$ cat src/rtl/alsu_pkg.sv
// Shared types for the ALSU pipeline: opcode encoding, per-operation control bundle,
// and the invalid-operation rule.
package alsu_pkg;

    typedef enum logic [2:0] {
        OP_AND   = 3'd0,
        OP_OR    = 3'd1,
        OP_ADD   = 3'd2,
        OP_MUL   = 3'd3,
        OP_SHIFT = 3'd4,
        OP_ROT   = 3'd5,
        OP_INV6  = 3'd6,
        OP_INV7  = 3'd7
    } opcode_e;

    // Operands are carried beside this bundle because their width is per-instance.
    typedef struct packed {
        opcode_e opcode;
        logic    cin;
        logic    serial_in;
        logic    direction;
        logic    red_op_a;
        logic    red_op_b;
        logic    bypass_a;
        logic    bypass_b;
    } alsu_bundle_t;

    function automatic logic is_invalid(input opcode_e op, input logic red_a, input logic red_b);
        return (op == OP_INV6) || (op == OP_INV7) ||
               ((red_a || red_b) && !((op == OP_AND) || (op == OP_OR)));
    endfunction

endpackage

$ cat src/rtl/alsu_pipe_if.sv
// Operation/result handshake bundle for alsu_pipe; master drives operations, slave is the ALSU.
interface alsu_pipe_if #(
    parameter int WIDTH = 3,
    parameter int LED_W = 16
);
    logic                      in_valid;
    logic                      in_ready;
    logic signed [WIDTH-1:0]   A;
    logic signed [WIDTH-1:0]   B;
    logic [2:0]                opcode;
    logic                      cin;
    logic                      serial_in;
    logic                      direction;
    logic                      red_op_A;
    logic                      red_op_B;
    logic                      bypass_A;
    logic                      bypass_B;
    logic                      out_valid;
    logic                      out_ready;
    logic signed [2*WIDTH-1:0] out;
    logic [LED_W-1:0]          leds;
    logic [7:0]                err_cnt;

    modport master (
        output in_valid, A, B, opcode, cin, serial_in, direction,
               red_op_A, red_op_B, bypass_A, bypass_B, out_ready,
        input  in_ready, out_valid, out, leds, err_cnt
    );

    modport slave (
        input  in_valid, A, B, opcode, cin, serial_in, direction,
               red_op_A, red_op_B, bypass_A, bypass_B, out_ready,
        output in_ready, out_valid, out, leds, err_cnt
    );
endinterface

$ cat src/rtl/alsu_op_unit.sv
// Combinational ALSU datapath: result and invalid flag from the S1 operation
// and the currently registered output (used by SHIFT/ROTATE).
module alsu_op_unit
    import alsu_pkg::*;
#(
    parameter int WIDTH          = 3,
    parameter     INPUT_PRIORITY = "A",
    parameter     FULL_ADDER     = "ON"
) (
    input  alsu_bundle_t              bundle,
    input  logic signed [WIDTH-1:0]   a,
    input  logic signed [WIDTH-1:0]   b,
    input  logic signed [2*WIDTH-1:0] cur_out,
    output logic signed [2*WIDTH-1:0] result,
    output logic                      invalid
);
    localparam int OW      = 2 * WIDTH;
    localparam bit PRIO_A  = (INPUT_PRIORITY == "A");
    localparam bit ADD_CIN = (FULL_ADDER == "ON");

    logic signed [OW-1:0] a_ext;
    logic signed [OW-1:0] b_ext;
    logic                 red_pick_a;
    logic                 red_bit;

    assign a_ext = {{WIDTH{a[WIDTH-1]}}, a};
    assign b_ext = {{WIDTH{b[WIDTH-1]}}, b};

    // With both reduction flags set the priority operand wins.
    assign red_pick_a = bundle.red_op_a && (!bundle.red_op_b || PRIO_A);

    always_comb begin
        result  = '0;
        red_bit = 1'b0;
        invalid = is_invalid(bundle.opcode, bundle.red_op_a, bundle.red_op_b);

        if (invalid) begin
            result = '0;
        end else if (bundle.bypass_a || bundle.bypass_b) begin
            if (bundle.bypass_a && bundle.bypass_b)
                result = PRIO_A ? a_ext : b_ext;
            else if (bundle.bypass_a)
                result = a_ext;
            else
                result = b_ext;
        end else begin
            case (bundle.opcode)
                OP_AND: begin
                    if (bundle.red_op_a || bundle.red_op_b) begin
                        red_bit = red_pick_a ? (&a) : (&b);
                        result  = {{(OW-1){1'b0}}, red_bit};
                    end else begin
                        result = a_ext & b_ext;
                    end
                end
                OP_OR: begin
                    if (bundle.red_op_a || bundle.red_op_b) begin
                        red_bit = red_pick_a ? (|a) : (|b);
                        result  = {{(OW-1){1'b0}}, red_bit};
                    end else begin
                        result = a_ext | b_ext;
                    end
                end
                OP_ADD:
                    result = a_ext + b_ext + {{(OW-1){1'b0}}, (ADD_CIN && bundle.cin)};
                OP_MUL:
                    result = a_ext * b_ext;
                OP_SHIFT:
                    result = bundle.direction ? {cur_out[OW-2:0], bundle.serial_in}
                                              : {bundle.serial_in, cur_out[OW-1:1]};
                OP_ROT:
                    result = bundle.direction ? {cur_out[OW-2:0], cur_out[OW-1]}
                                              : {cur_out[0], cur_out[OW-1:1]};
                default:
                    result = '0;
            endcase
        end
    end
endmodule

$ cat src/rtl/alsu_pipe.sv
// Two-stage ALSU with valid/ready on both sides: S1 holds the accepted operation,
// S2 holds the result, LED indicator and saturating invalid-operation counter.
module alsu_pipe
    import alsu_pkg::*;
#(
    parameter int WIDTH          = 3,
    parameter     INPUT_PRIORITY = "A",
    parameter     FULL_ADDER     = "ON",
    parameter int LED_W          = 16
) (
    input  logic         clk,
    input  logic         rst,
    alsu_pipe_if.slave   bus
);
    localparam int OW = 2 * WIDTH;

    logic                    s1_valid;
    alsu_bundle_t            s1_bundle;
    logic signed [WIDTH-1:0] s1_a;
    logic signed [WIDTH-1:0] s1_b;
    alsu_bundle_t            in_bundle;

    logic                    out_valid_q;
    logic signed [OW-1:0]    out_q;
    logic [LED_W-1:0]        leds_q;
    logic [7:0]              err_q;

    logic                    s2_load;
    logic signed [OW-1:0]    op_result;
    logic                    op_invalid;

    // in_ready depends only on pipeline state and out_ready, never on in_valid.
    assign s2_load      = s1_valid && (!out_valid_q || bus.out_ready);
    assign bus.in_ready = !s1_valid || s2_load;

    always_comb begin
        in_bundle           = '0;
        in_bundle.opcode    = opcode_e'(bus.opcode);
        in_bundle.cin       = bus.cin;
        in_bundle.serial_in = bus.serial_in;
        in_bundle.direction = bus.direction;
        in_bundle.red_op_a  = bus.red_op_A;
        in_bundle.red_op_b  = bus.red_op_B;
        in_bundle.bypass_a  = bus.bypass_A;
        in_bundle.bypass_b  = bus.bypass_B;
    end

    always_ff @(posedge clk or posedge rst) begin
        if (rst) begin
            s1_valid  <= 1'b0;
            s1_bundle <= '0;
            s1_a      <= '0;
            s1_b      <= '0;
        end else if (bus.in_ready) begin
            s1_valid <= bus.in_valid;
            if (bus.in_valid) begin
                s1_bundle <= in_bundle;
                s1_a      <= bus.A;
                s1_b      <= bus.B;
            end
        end
    end

    alsu_op_unit #(
        .WIDTH          (WIDTH),
        .INPUT_PRIORITY (INPUT_PRIORITY),
        .FULL_ADDER     (FULL_ADDER)
    ) u_op_unit (
        .bundle  (s1_bundle),
        .a       (s1_a),
        .b       (s1_b),
        .cur_out (out_q),
        .result  (op_result),
        .invalid (op_invalid)
    );

    // out_q keeps its value after consumption so SHIFT/ROTATE chain on it.
    always_ff @(posedge clk or posedge rst) begin
        if (rst) begin
            out_valid_q <= 1'b0;
            out_q       <= '0;
            leds_q      <= '0;
            err_q       <= '0;
        end else if (s2_load) begin
            out_valid_q <= 1'b1;
            out_q       <= op_result;
            if (op_invalid) begin
                leds_q <= ~leds_q;
                if (err_q != 8'hFF)
                    err_q <= err_q + 8'd1;
            end else begin
                leds_q <= '0;
            end
        end else if (bus.out_ready) begin
            out_valid_q <= 1'b0;
        end
    end

    assign bus.out_valid = out_valid_q;
    assign bus.out       = out_q;
    assign bus.leds      = leds_q;
    assign bus.err_cnt   = err_q;
endmodule

$ cat src/flat_wrapper.sv
// flat-port wrapper written by rule: the top's interface ports become plain ports
module alsu_pipe_flat import alsu_pkg::*;
#(
    parameter int WIDTH          = 3,
    parameter     INPUT_PRIORITY = " ",
    parameter     FULL_ADDER     = "  ",
    parameter int LED_W          = 16
)
  (clk, rst, bus_in_valid, bus_A, bus_B, bus_opcode, bus_cin, bus_serial_in, bus_direction, bus_red_op_A, bus_red_op_B, bus_bypass_A, bus_bypass_B, bus_out_ready, bus_in_ready, bus_out_valid, bus_out, bus_leds, bus_err_cnt);
  alsu_pipe_if #(.WIDTH(WIDTH), .LED_W(LED_W)) bus_i ();
  input  logic clk;
  input  logic rst;
  input wire logic [$bits(bus_i.in_valid)-1:0] bus_in_valid;
  input wire logic [$bits(bus_i.A)-1:0] bus_A;
  input wire logic [$bits(bus_i.B)-1:0] bus_B;
  input wire logic [$bits(bus_i.opcode)-1:0] bus_opcode;
  input wire logic [$bits(bus_i.cin)-1:0] bus_cin;
  input wire logic [$bits(bus_i.serial_in)-1:0] bus_serial_in;
  input wire logic [$bits(bus_i.direction)-1:0] bus_direction;
  input wire logic [$bits(bus_i.red_op_A)-1:0] bus_red_op_A;
  input wire logic [$bits(bus_i.red_op_B)-1:0] bus_red_op_B;
  input wire logic [$bits(bus_i.bypass_A)-1:0] bus_bypass_A;
  input wire logic [$bits(bus_i.bypass_B)-1:0] bus_bypass_B;
  input wire logic [$bits(bus_i.out_ready)-1:0] bus_out_ready;
  output wire logic [$bits(bus_i.in_ready)-1:0] bus_in_ready;
  output wire logic [$bits(bus_i.out_valid)-1:0] bus_out_valid;
  output wire logic [$bits(bus_i.out)-1:0] bus_out;
  output wire logic [$bits(bus_i.leds)-1:0] bus_leds;
  output wire logic [$bits(bus_i.err_cnt)-1:0] bus_err_cnt;
  assign bus_i.in_valid = bus_in_valid;
  assign bus_i.A = bus_A;
  assign bus_i.B = bus_B;
  assign bus_i.opcode = bus_opcode;
  assign bus_i.cin = bus_cin;
  assign bus_i.serial_in = bus_serial_in;
  assign bus_i.direction = bus_direction;
  assign bus_i.red_op_A = bus_red_op_A;
  assign bus_i.red_op_B = bus_red_op_B;
  assign bus_i.bypass_A = bus_bypass_A;
  assign bus_i.bypass_B = bus_bypass_B;
  assign bus_i.out_ready = bus_out_ready;
  assign bus_in_ready = bus_i.in_ready;
  assign bus_out_valid = bus_i.out_valid;
  assign bus_out = bus_i.out;
  assign bus_leds = bus_i.leds;
  assign bus_err_cnt = bus_i.err_cnt;
  alsu_pipe #(.WIDTH(WIDTH), .INPUT_PRIORITY(INPUT_PRIORITY), .FULL_ADDER(FULL_ADDER), .LED_W(LED_W)) u_core (.clk(clk), .rst(rst), .bus(bus_i));
endmodule
$ cat config.mk
export PLATFORM = ihp-sg13g2
export DESIGN_NAME = alsu_pipe_flat
export DESIGN_NICKNAME = d
export VERILOG_FILES = /design/src/rtl/alsu_pkg.sv /design/src/rtl/alsu_pipe_if.sv /design/src/rtl/alsu_op_unit.sv /design/src/rtl/alsu_pipe.sv /design/src/flat_wrapper.sv
export SDC_FILE = /design/constraint.sdc
export NUM_CORES = 1
export LEC_CHECK = 0
export BUFFER_PORTS_ARGS = -buffer_cell sg13g2_buf_2
export CAP_MARGIN = 40
export CORE_MARGIN = 25
export CORE_UTILIZATION = 40
export DETAILED_ROUTE_END_ITERATION = 8
export PLACE_DENSITY = 0.62
export SYNTH_ARGS = -nofsm -noshare
export SYNTH_HDL_FRONTEND = slang
export SYNTH_SLANG_ARGS = --single-unit
$ cat constraint.sdc
create_clock -name clk -period 3.5 [get_ports clk]
set_input_delay 0.7 -clock clk [delete_from_list [all_inputs] [get_ports clk]]
set_output_delay 0.7 -clock clk [all_outputs]
set_load 0.05 [all_outputs]
==> flow_summary.yaml, run 1 <==
sta:
  min_period_over_period: 0.504
  drv_fanout: 0
  setup_viol_count_final: 0
  max_freq_mhz: 567
  tns_ps: 0
  fin_skew_ps: 5.31
  period_minus_slack_ps: 1770
  finalHoldViolCount: 0
  finalMaxSlewViolations: 0
  whs_ps: 296
  tightest_slew_ps: 306
  relSlewSlack: 0.878
  grt_setup_unrepaired: "no"
routing:
  routed_via_density: 6.12
  route.detailed.drc: 0
  ant_nets: 0
  routedWlPerCell_um: 25.5
  vias: 2172
  dr.pass1.iters: 4
  wl_metal2_um: 4850
  route.metal3.wl_um: 4040
  routed_wl_um: 9070
  metal4_length_um: 180
  drt_iter0_markers: 125
yosys:
  synthTopCellsByArea: "dfrbpq_1 (49%), mux2_1 (7.3%), o21ai_1 (6.9%)"
  syn_inst: 284
  synth-main-ff-cell: "dfrbpq_1"
  avgSynthCellArea_um2: 16.6
  synth_nets: 304
  yosys.area.top_type_share: 0.488
  synth-seq-area-share: 0.488
  synthesis.area_um2: 4720
  synth_top_area_cell: "dfrbpq_1"
  yosys.cell_types.count: 31
  ys_seq_elements: 47
  yosysWarnings: 1
finish:
  final_util: 0.466
  antennaDiodeCount: 0
  fin_nets: 376
  drive_gt1_frac: 0.177
  fin_cells: 355
  final_cell_mix: "buf_2 (50), dfrbpq_1 (47), nand2_1 (39)"
  final_common_cell: "buf_2"
  syn2layout_area_growth_pct: 12.8
global_routing:
  overflow: 0
  track_usage: 0.0501
  grt_first_pass_wirelength_um: 14600
  grt_pass1_vias: 2311
  grt_max_degree: 9
  antenna_found_initial: 0
clocking:
  cts_hold_buffers: 0
  cts_setup_buffers: 0
  cts_buffer_depth: 2
  clk_pin_slew_ps: 40
  cts_tree: "done"
  cts_root_buf: "buf_4"
  clock-sinks: 47
  cts_resized: 0
  cts_max_level: 3
  clk_latency_ps: 230
  cts_made_buffers: 9
worst_hold_path:
  hp-start: "u_core.bus.leds[1]"
  hold_path_class: "flip-flop to flip-flop"
job:
  drv_cap: 0
critical_path:
  critPathTopFamily: "buffers and inverters"
  worst_path_max_delay_cell: "buf_2"
  cp.arrival_ps: 1070
  crit_end: "bus_in_ready"
  critPathBufInv: 2
  worstSetupStartpoint: "bus_out_ready"
  start_kind: "primary input"
  slowest_delay_ps: 170
  reg2reg_from: "u_core.s1_a[0]"
  rrSetupSlack_ps: 2040
  worstSetupPathType: "primary input to output port"
  cp-end-kind: "output port"
  path_depth: 3
  cp.required_ps: 2800
  crit_chain: "buf_2 > nand3b_1 > buf_2"
  critical_path.max_fanout: 3
  crit_top_cell: "buf_2"
  r2r-end: "u_core.bus.out[5]"
  worstRegToRegCells: 8
power:
  power_leakage_nw: 408
  finalPower_mw: 1.73
  powerDensity_nw_per_um2: 324
  peakVddDrop_v: 0.00363
floorplan:
  dieArea_um2: 25200
  taps: 0
  boundaryPins: 52
  fp.coreArea_um2: 11400
  die_y_um: 159
  start_util: 0.413
  std_cell_rows: 28
  die_w_um: 159
place:
  dp_hpwl_um: 7110
  io_buffers: 50
  dpl.cell_count: 345
  place.gp.congestion: 0.484
outcome:
  outcome: "finished, final reports clean"
-- through the flow --
stage | setup slack, ps | area (um^2)
after CTS | 1730 | 5330
after global placement | 1740 | 5190
after global routing | 1700 | 5330
after floorplan | 1610 | 4720
after detailed placement | 1730 | 5190
final | 1730 | 5330
-- power by group --
| part | switching [mW] | total, mW | internal (mW) |
|---|---|---|---|
| clock | 0.117 | 0.212 | 0.0955 |
| combinational | 0.354 | 0.533 | 0.179 |
| sequential | 0.0814 | 0.981 | 0.900 |
-- layout make-up --
cell class,instances,area [um^2]
timing repair buffer,78,657
inverter,6,32.7
clock buffer,9,131
sequential,47,2300
multi-input combinational,214,2200
clock inverter,1,5.44
fill,686,6110
-- synthesized netlist by cell type, types with 3 or more instances --
| master | count |
|---|---|
| dfrbpq_1 | 47 |
| nand2_1 | 39 |
| o21ai_1 | 36 |
| a21oi_1 | 22 |
| mux2_1 | 19 |
| nand2b_1 | 11 |
| nor2_1 | 11 |
| nor3_1 | 11 |
| buf_1 | 8 |
| nand3_1 | 7 |
| xnor2_1 | 7 |
| a21o_1 | 6 |
| inv_1 | 6 |
| nor2b_1 | 6 |
| xor2_1 | 6 |
| a22oi_1 | 5 |
| buf_2 | 5 |
| a221oi_1 | 4 |
| and2_1 | 4 |
| or2_1 | 4 |
| buf_8 | 3 |
| nand3b_1 | 3 |
| nand4_1 | 3 |
| nor4_1 | 3 |
-- state kept, by name, indices dropped and copies added, names as in the netlist --
name and cells:
u_core.bus.err_cnt 8, u_core.bus.leds 16, u_core.bus.out 6, u_core.bus.out_valid 1, u_core.s1_a 3, u_core.s1_b 3
u_core.s1_bundle 9, u_core.s1_valid 1
-- cell families (layout without fill, tap and decap cells) --
kind of cell,Yosys count,after routing,share of synthesized area
mux,19,19,0.0730
flops,47,47,0.488
compound gates,73,73,0.151
xor+xnor,13,13,0.0400
buf+inv,23,94,0.0469
simple gates,109,109,0.201
-- metal layers --
layer   vias up  global-route usage  part of all wire
Metal4        0                   0             0.020
Metal1     1170                   -                 -
Metal2      968               0.124              0.53
Metal5        -                   0                 0
Metal3       34              0.0808              0.45
-- how the worst min path moves through the flow --
stage / to / depth (start not counted) / slack [ps]
global placement: u_core.bus.leds[4] / 1 / 280
finish: u_core.bus.leds[1] / 1 / 300
global route: u_core.bus.leds[1] / 1 / 310
detailed placement: u_core.bus.err_cnt[5] / 1 / 290
CTS: u_core.bus.err_cnt[5] / 1 / 300
floorplan: u_core.bus.out_valid / 1 / 290
Note: power is estimated with default switching activity, not from simulation.
==> inputs of run 2 (changes only) <==
--- a/config.mk
+++ b/config.mk
@@ -5,12 +5,13 @@
 export SDC_FILE = /design/constraint.sdc
 export NUM_CORES = 1
 export LEC_CHECK = 0
+export ABC_AREA = 1
 export BUFFER_PORTS_ARGS = -buffer_cell sg13g2_buf_2
 export CAP_MARGIN = 40
 export CORE_MARGIN = 25
 export CORE_UTILIZATION = 40
 export DETAILED_ROUTE_END_ITERATION = 8
-export PLACE_DENSITY = 0.62
+export PLACE_DENSITY = 0.65
 export SYNTH_ARGS = -nofsm -noshare
 export SYNTH_HDL_FRONTEND = slang
 export SYNTH_SLANG_ARGS = --single-unit
==> constraint.sdc (replaced) <==
create_clock -name clk -period 1.6 [get_ports clk]
set_input_delay 0.32 -clock clk [delete_from_list [all_inputs] [get_ports clk]]
set_output_delay 0.32 -clock clk [all_outputs]
set_load 0.05 [all_outputs]
==> flow_summary.yaml, run 2 <==
critical_path:
  cp-end-kind: "flip-flop"
  cp.required_ps: 1720
  critical_path.max_fanout: 6
  worstSetupPathType: "flip-flop to flip-flop"
  cp.arrival_ps: 1520
  start_kind: "flip-flop"
routing:
  ant_nets: 0
  dr.pass1.iters: 4
  routed_via_density: 5.77
  drt_iter0_markers: 108
  route.detailed.drc: 0
  routedWlPerCell_um: 23.0
  routed_wl_um: 9110
  vias: 2285
floorplan:
  die_w_um: 158
  dieArea_um2: 25000
  start_util: 0.410
  std_cell_rows: 28
  boundaryPins: 52
  die_y_um: 158
  fp.coreArea_um2: 11400
  taps: 0
power:
  peakVddDrop_v: 0.00907
  powerDensity_nw_per_um2: 774
  power_leakage_nw: 398
yosys:
  avgSynthCellArea_um2: 14.3
  yosysMostFrequentCell: "nand2_1"
  synthTopCellsByArea: "dfrbpq_1 (49%), a21oi_1 (8.6%), nand2_1 (8.1%)"
  syn_inst: 325
  synth_top_area_cell: "dfrbpq_1"
  yosys.area_share.xor_xnor: 0.0187
  ys_seq_elements: 47
  yosys.cell_types.count: 24
  synth-main-ff-cell: "dfrbpq_1"
  synth_compound_area_frac: 0.150
  synth-seq-area-share: 0.494
  ys_top_cells_by_count: "nand2_1 (52), dfrbpq_1 (47), nor2_1 (47), a21oi_1 (44), inv_1 (36)"
  synthesis.area_um2: 4660
  synth_nets: 345
  yosys.area.top_type_share: 0.494
  synthMuxAreaShare: 0.0156
  synth-simple-area-share: 0.249
  yosysWarnings: 1
  synth_comb_area_leader: "simple AND/OR/NAND/NOR gates"
place:
  place.gp.congestion: 0.502
  io_buffers: 50
  dp_hpwl_um: 7370
  dpl_cell_area_um2: 5170
clocking:
  cts_hold_buffers: 0
  cts_setup_buffers: 0
  cts_resized: 0
  cts_made_buffers: 9
  cts_tree: "done"
  clk_pin_slew_ps: 50
  cts_max_level: 3
  clock-sinks: 47
  cts_root_buf: "buf_4"
  cts_buffer_depth: 2
  clk_latency_ps: 240
sta:
  whs_ps: 255
  min_period_over_period: 0.874
  drv_fanout: 0
  finalHoldViolCount: 0
  period_minus_slack_ps: 1400
  tightest_slew_ps: 261
  tns_ps: 0
  grt_setup_unrepaired: "no"
  finalMaxSlewViolations: 0
  setup_viol_count_final: 0
  fin_skew_ps: 4.44
  max_freq_mhz: 715
  relSlewSlack: 0.896
global_routing:
  grt_pass1_vias: 2304
  track_usage: 0.0533
  grt_max_degree: 9
  grt_first_pass_wirelength_um: 14600
  overflow: 0
  antenna_found_initial: 0
finish:
  syn2layout_area_growth_pct: 13.9
  final_cell_mix: "nand2_1 (52), buf_2 (50), nor2_1 (47)"
  antennaDiodeCount: 0
  final_util: 0.467
  drive_gt1_frac: 0.189
  largest_reg_flops: 16
  fin_nets: 417
  finalInstanceArea_um2: 5310
  final_common_cell: "nand2_1"
worst_hold_path:
  hold_path_class: "primary input to flip-flop"
job:
  drv_cap: 0
outcome:
  outcome: "finished, final reports clean"
[run 2: cell families after synthesis]
| logic type | count (synthesis) |
|---|---|
| and+or+nand+nor | 144 |
| AOI/OAI and AO/OA | 75 |
| buffers and inverters | 49 |
| DFF | 47 |
| xor gates and xnor gates | 6 |
| muxes | 4 |
[run 2: worst paths after layout]
path | endpoint | slack [ps] | cells after the start | startpoint
worst max-delay path | u_core.bus.out[5] | 200 | 15 | u_core.s1_a[0]
worst min-delay path | u_core.s1_bundle[5] | 260 | 3 | bus_serial_in
worst max register to register | u_core.bus.out[5] | 200 | 15 | u_core.s1_a[0]
worst min register to register | u_core.bus.leds[6] | 280 | 1 | u_core.bus.leds[6]
max in group asynchronous | u_core.bus.leds[9] | 820 | 4 | rst
min in group asynchronous | u_core.bus.leds[5] | 350 | 2 | rst
[run 2: final cells by class]
class | instances | area (um^2)
fill | 723 | 6070
inverter | 40 | 225
clock buffer | 9 | 131
multi-input combinational | 229 | 2020
timing repair buffer | 70 | 622
clock inverter | 1 | 5.44
sequential | 47 | 2310
[run 2: report_power, final]
group	internal (mW)	total [mW]	switching, mW
Sequential	2.06	2.25	0.190
Clock	0.208	0.456	0.247
Combinational	0.433	1.41	0.972
Total	2.70	4.11	1.41
[run 2: through the flow]
stage	instances	total power [mW]	worst slack [ps]
floorplan	325	3.27	136
global placement	386	3.67	184
detailed placement	386	3.69	162
CTS	396	4.15	153
global route	396	4.34	10.5
finish	396	4.11	202
[run 2: routing by layer]
metal,wire (um),track usage,up-vias,part of all wire
Metal1,-,-,1250,-
Metal3,3840,0.0792,24,0.42
Metal2,5160,0.142,1011,0.57
Metal5,0,0,-,0
Metal4,108,0,0,0.012
[run 2: worst max-delay path: stages, from the launching register on]
cell and delay, ps:
dfrbpq_1 230, inv_1 110, nand2_1 90, nand2_1 70
nand2_1 60, nand2_1 50, nand3_1 120, a21oi_1 130
nor2b_2 70, nor3_2 80, nor2b_2 50, nand2_1 30
nand2_1 50, nand2_1 40, nand2_1 50, nand2_1 50
==> inputs of run 3 (changes only) <==
--- a/config.mk
+++ b/config.mk
@@ -7,11 +7,10 @@
 export LEC_CHECK = 0
 export ABC_AREA = 1
 export BUFFER_PORTS_ARGS = -buffer_cell sg13g2_buf_2
-export CAP_MARGIN = 40
 export CORE_MARGIN = 25
-export CORE_UTILIZATION = 40
+export CORE_UTILIZATION = 51
 export DETAILED_ROUTE_END_ITERATION = 8
-export PLACE_DENSITY = 0.65
+export PLACE_DENSITY = 0.79
 export SYNTH_ARGS = -nofsm -noshare
 export SYNTH_HDL_FRONTEND = slang
 export SYNTH_SLANG_ARGS = --single-unit
==> flow_summary.yaml, run 3 (same netlist as run 2, synthesis figures left out) <==
global_routing:
  grt_first_pass_wirelength_um: 14200
  antenna_found_initial: 0
  track_usage: 0.0591
  grt_max_degree: 9
  overflow: 0
  grt_pass1_vias: 2330
floorplan:
  fp.coreArea_um2: 8620
  die_w_um: 146
  boundaryPins: 52
  taps: 0
  die_y_um: 146
  dieArea_um2: 21200
  std_cell_rows: 24
  start_util: 0.541
place:
  dp_hpwl_um: 7120
  dpl_cell_area_um2: 5190
  dpl.cell_count: 390
  dpl_worst_slack_ps: 122
  io_buffers: 50
  place.gp.congestion: 0.490
sta:
  fin_skew_ps: 3.22
  layout_setup_ws_ps: 176
  relSlewSlack: 0.903
  period_minus_slack_ps: 1420
  max_freq_mhz: 702
  finalHoldViolCount: 0
  finalMaxSlewViolations: 0
  tightest_slew_ps: 243
  min_period_over_period: 0.890
  setup_viol_count_final: 0
  whs_ps: 268
  drv_fanout: 0
  tns_ps: 0
finish:
  fillers: 445
  final_cell_mix: "nand2_1 (52), buf_2 (50), nor2_1 (47)"
  final_util: 0.619
  final_common_cell: "nand2_1"
  seq_area_um2: 2300
  fin_cells: 400
  finalInstanceArea_um2: 5340
  multi_input_area_um2: 2030
  antennaDiodeCount: 0
  syn2layout_area_growth_pct: 14.4
  fin_nets: 421
  drive_gt1_frac: 0.185
  largest_reg_flops: 16
critical_path:
  critical_path.max_fanout: 7
  cp.required_ps: 1690
  cp.arrival_ps: 1510
  crit_top_cell: "nand2_1"
  start_kind: "flip-flop"
  cp-end-kind: "flip-flop"
  r2r-end: "u_core.bus.out[2]"
  crit_chain: "nand2_2 > inv_1 > nand2_1 > nand2_1 > nand2_1 > a21oi_1 > inv_1 > nand3_1 > nand3_1 > a21oi_1 > nand2b_1 > nand2_1 > o21ai_1"
  worst_path_max_delay_cell: "dfrbpq_1"
  worstSetupPathType: "flip-flop to flip-flop"
  slowest_delay_ps: 250
  critPathTopFamily: "simple AND/OR/NAND/NOR gates"
  critPathBufInv: 2
  worstRegToRegCells: 13
  reg2reg_from: "u_core.s1_a[1]"
  rrSetupSlack_ps: 180
clocking:
  cts_made_buffers: 9
  clk_pin_slew_ps: 40
  clock-sinks: 47
  cts_setup_buffers: 0
  cts_root_buf: "buf_4"
  cts_max_level: 3
  cts_buffer_depth: 2
  cts_tree: "done"
  clk_latency_ps: 230
routing:
  vias: 2284
  drt_iter0_markers: 210
  ant_nets: 0
  routedWlPerCell_um: 22.0
  routed_via_density: 5.71
  routed_wl_um: 8800
  dr.pass1.iters: 4
  route.detailed.drc: 0
power:
  p_seq_frac: 0.548
  p_clk_frac: 0.107
  finalPower_mw: 4.10
  combPwrFrac: 0.345
  powerDensity_nw_per_um2: 769
  swShare: 0.342
  peakVddDrop_v: 0.00779
  p_int_mw: 2.70
  power_leakage_nw: 236
  p_switching_mw: 1.40
worst_hold_path:
  holdPathStages: 3
  hold_path_class: "primary input to flip-flop"
  hold_path_end: "u_core.s1_bundle[4]"
  hp-start: "bus_direction"
job:
  drv_cap: 0
outcome:
  outcome: "finished, final reports clean"
run 3: cell count changes in the layout (fill, tap and decap cells not counted):
cell,previous run,this run
dfrbpq_1,45,46
buf_4,10,9
buf_1,18,23
dfrbpq_2,2,1
a21oi_1,44,43
a21oi_2,0,1
run 3: how the worst max path moves through the flow:
stage,start,depth (start not counted),endpoint
CTS,u_core.s1_b[1],14,u_core.bus.out[5]
floorplan,u_core.bus.out_valid,6,u_core.s1_a[0]
global placement,bus_out_ready,11,u_core.bus.err_cnt[5]
finish,u_core.s1_a[1],13,u_core.bus.out[2]
detailed placement,bus_out_ready,11,u_core.bus.err_cnt[5]
global route,u_core.s1_a[1],14,u_core.bus.out[4]
run 3: per-layer routing:
metal | share of wire | routed length, um | track usage | up-vias
Metal2 | 0.57 | 5060 | 0.165 | 989
Metal4 | 0.026 | 233 | 0 | 2
Metal3 | 0.40 | 3480 | 0.0810 | 38
Metal1 | - | - | - | 1255
Metal5 | 0.0034 | 30 | 0 | -
run 3: cell type report:
type                    instances  area share
multi-input cells             229       0.380
clock inverters                 1     0.00102
repair buffers                 74       0.121
flip-flops and latches         47       0.432
clock buffers                   9      0.0245
inverters                      40      0.0422
run 3: repair_timing:
action                                 in CTS  in global routing
endpoints found under the hold margin       0                  0
setup endpoints to repair                   0                  3
hold buffers                                0                  0
gates resized for setup                     0                  2
run 3: power groups by stage:
stage | Sequential [mW] | Combinational, mW | Clock [mW]
after floorplan | 2.73 | 0.532 | 0
after global placement | 2.25 | 1.40 | 0
after detailed placement | 2.26 | 1.43 | 0
after CTS | 2.25 | 1.43 | 0.452
after global routing | 2.29 | 1.54 | 0.501
final | 2.25 | 1.41 | 0.440
run 3: tightest hold or removal path, delay by kind of cell:
kind	cells	cell delay, ps
buf+inv	1	60
simple gates	1	60
compound gates	1	30
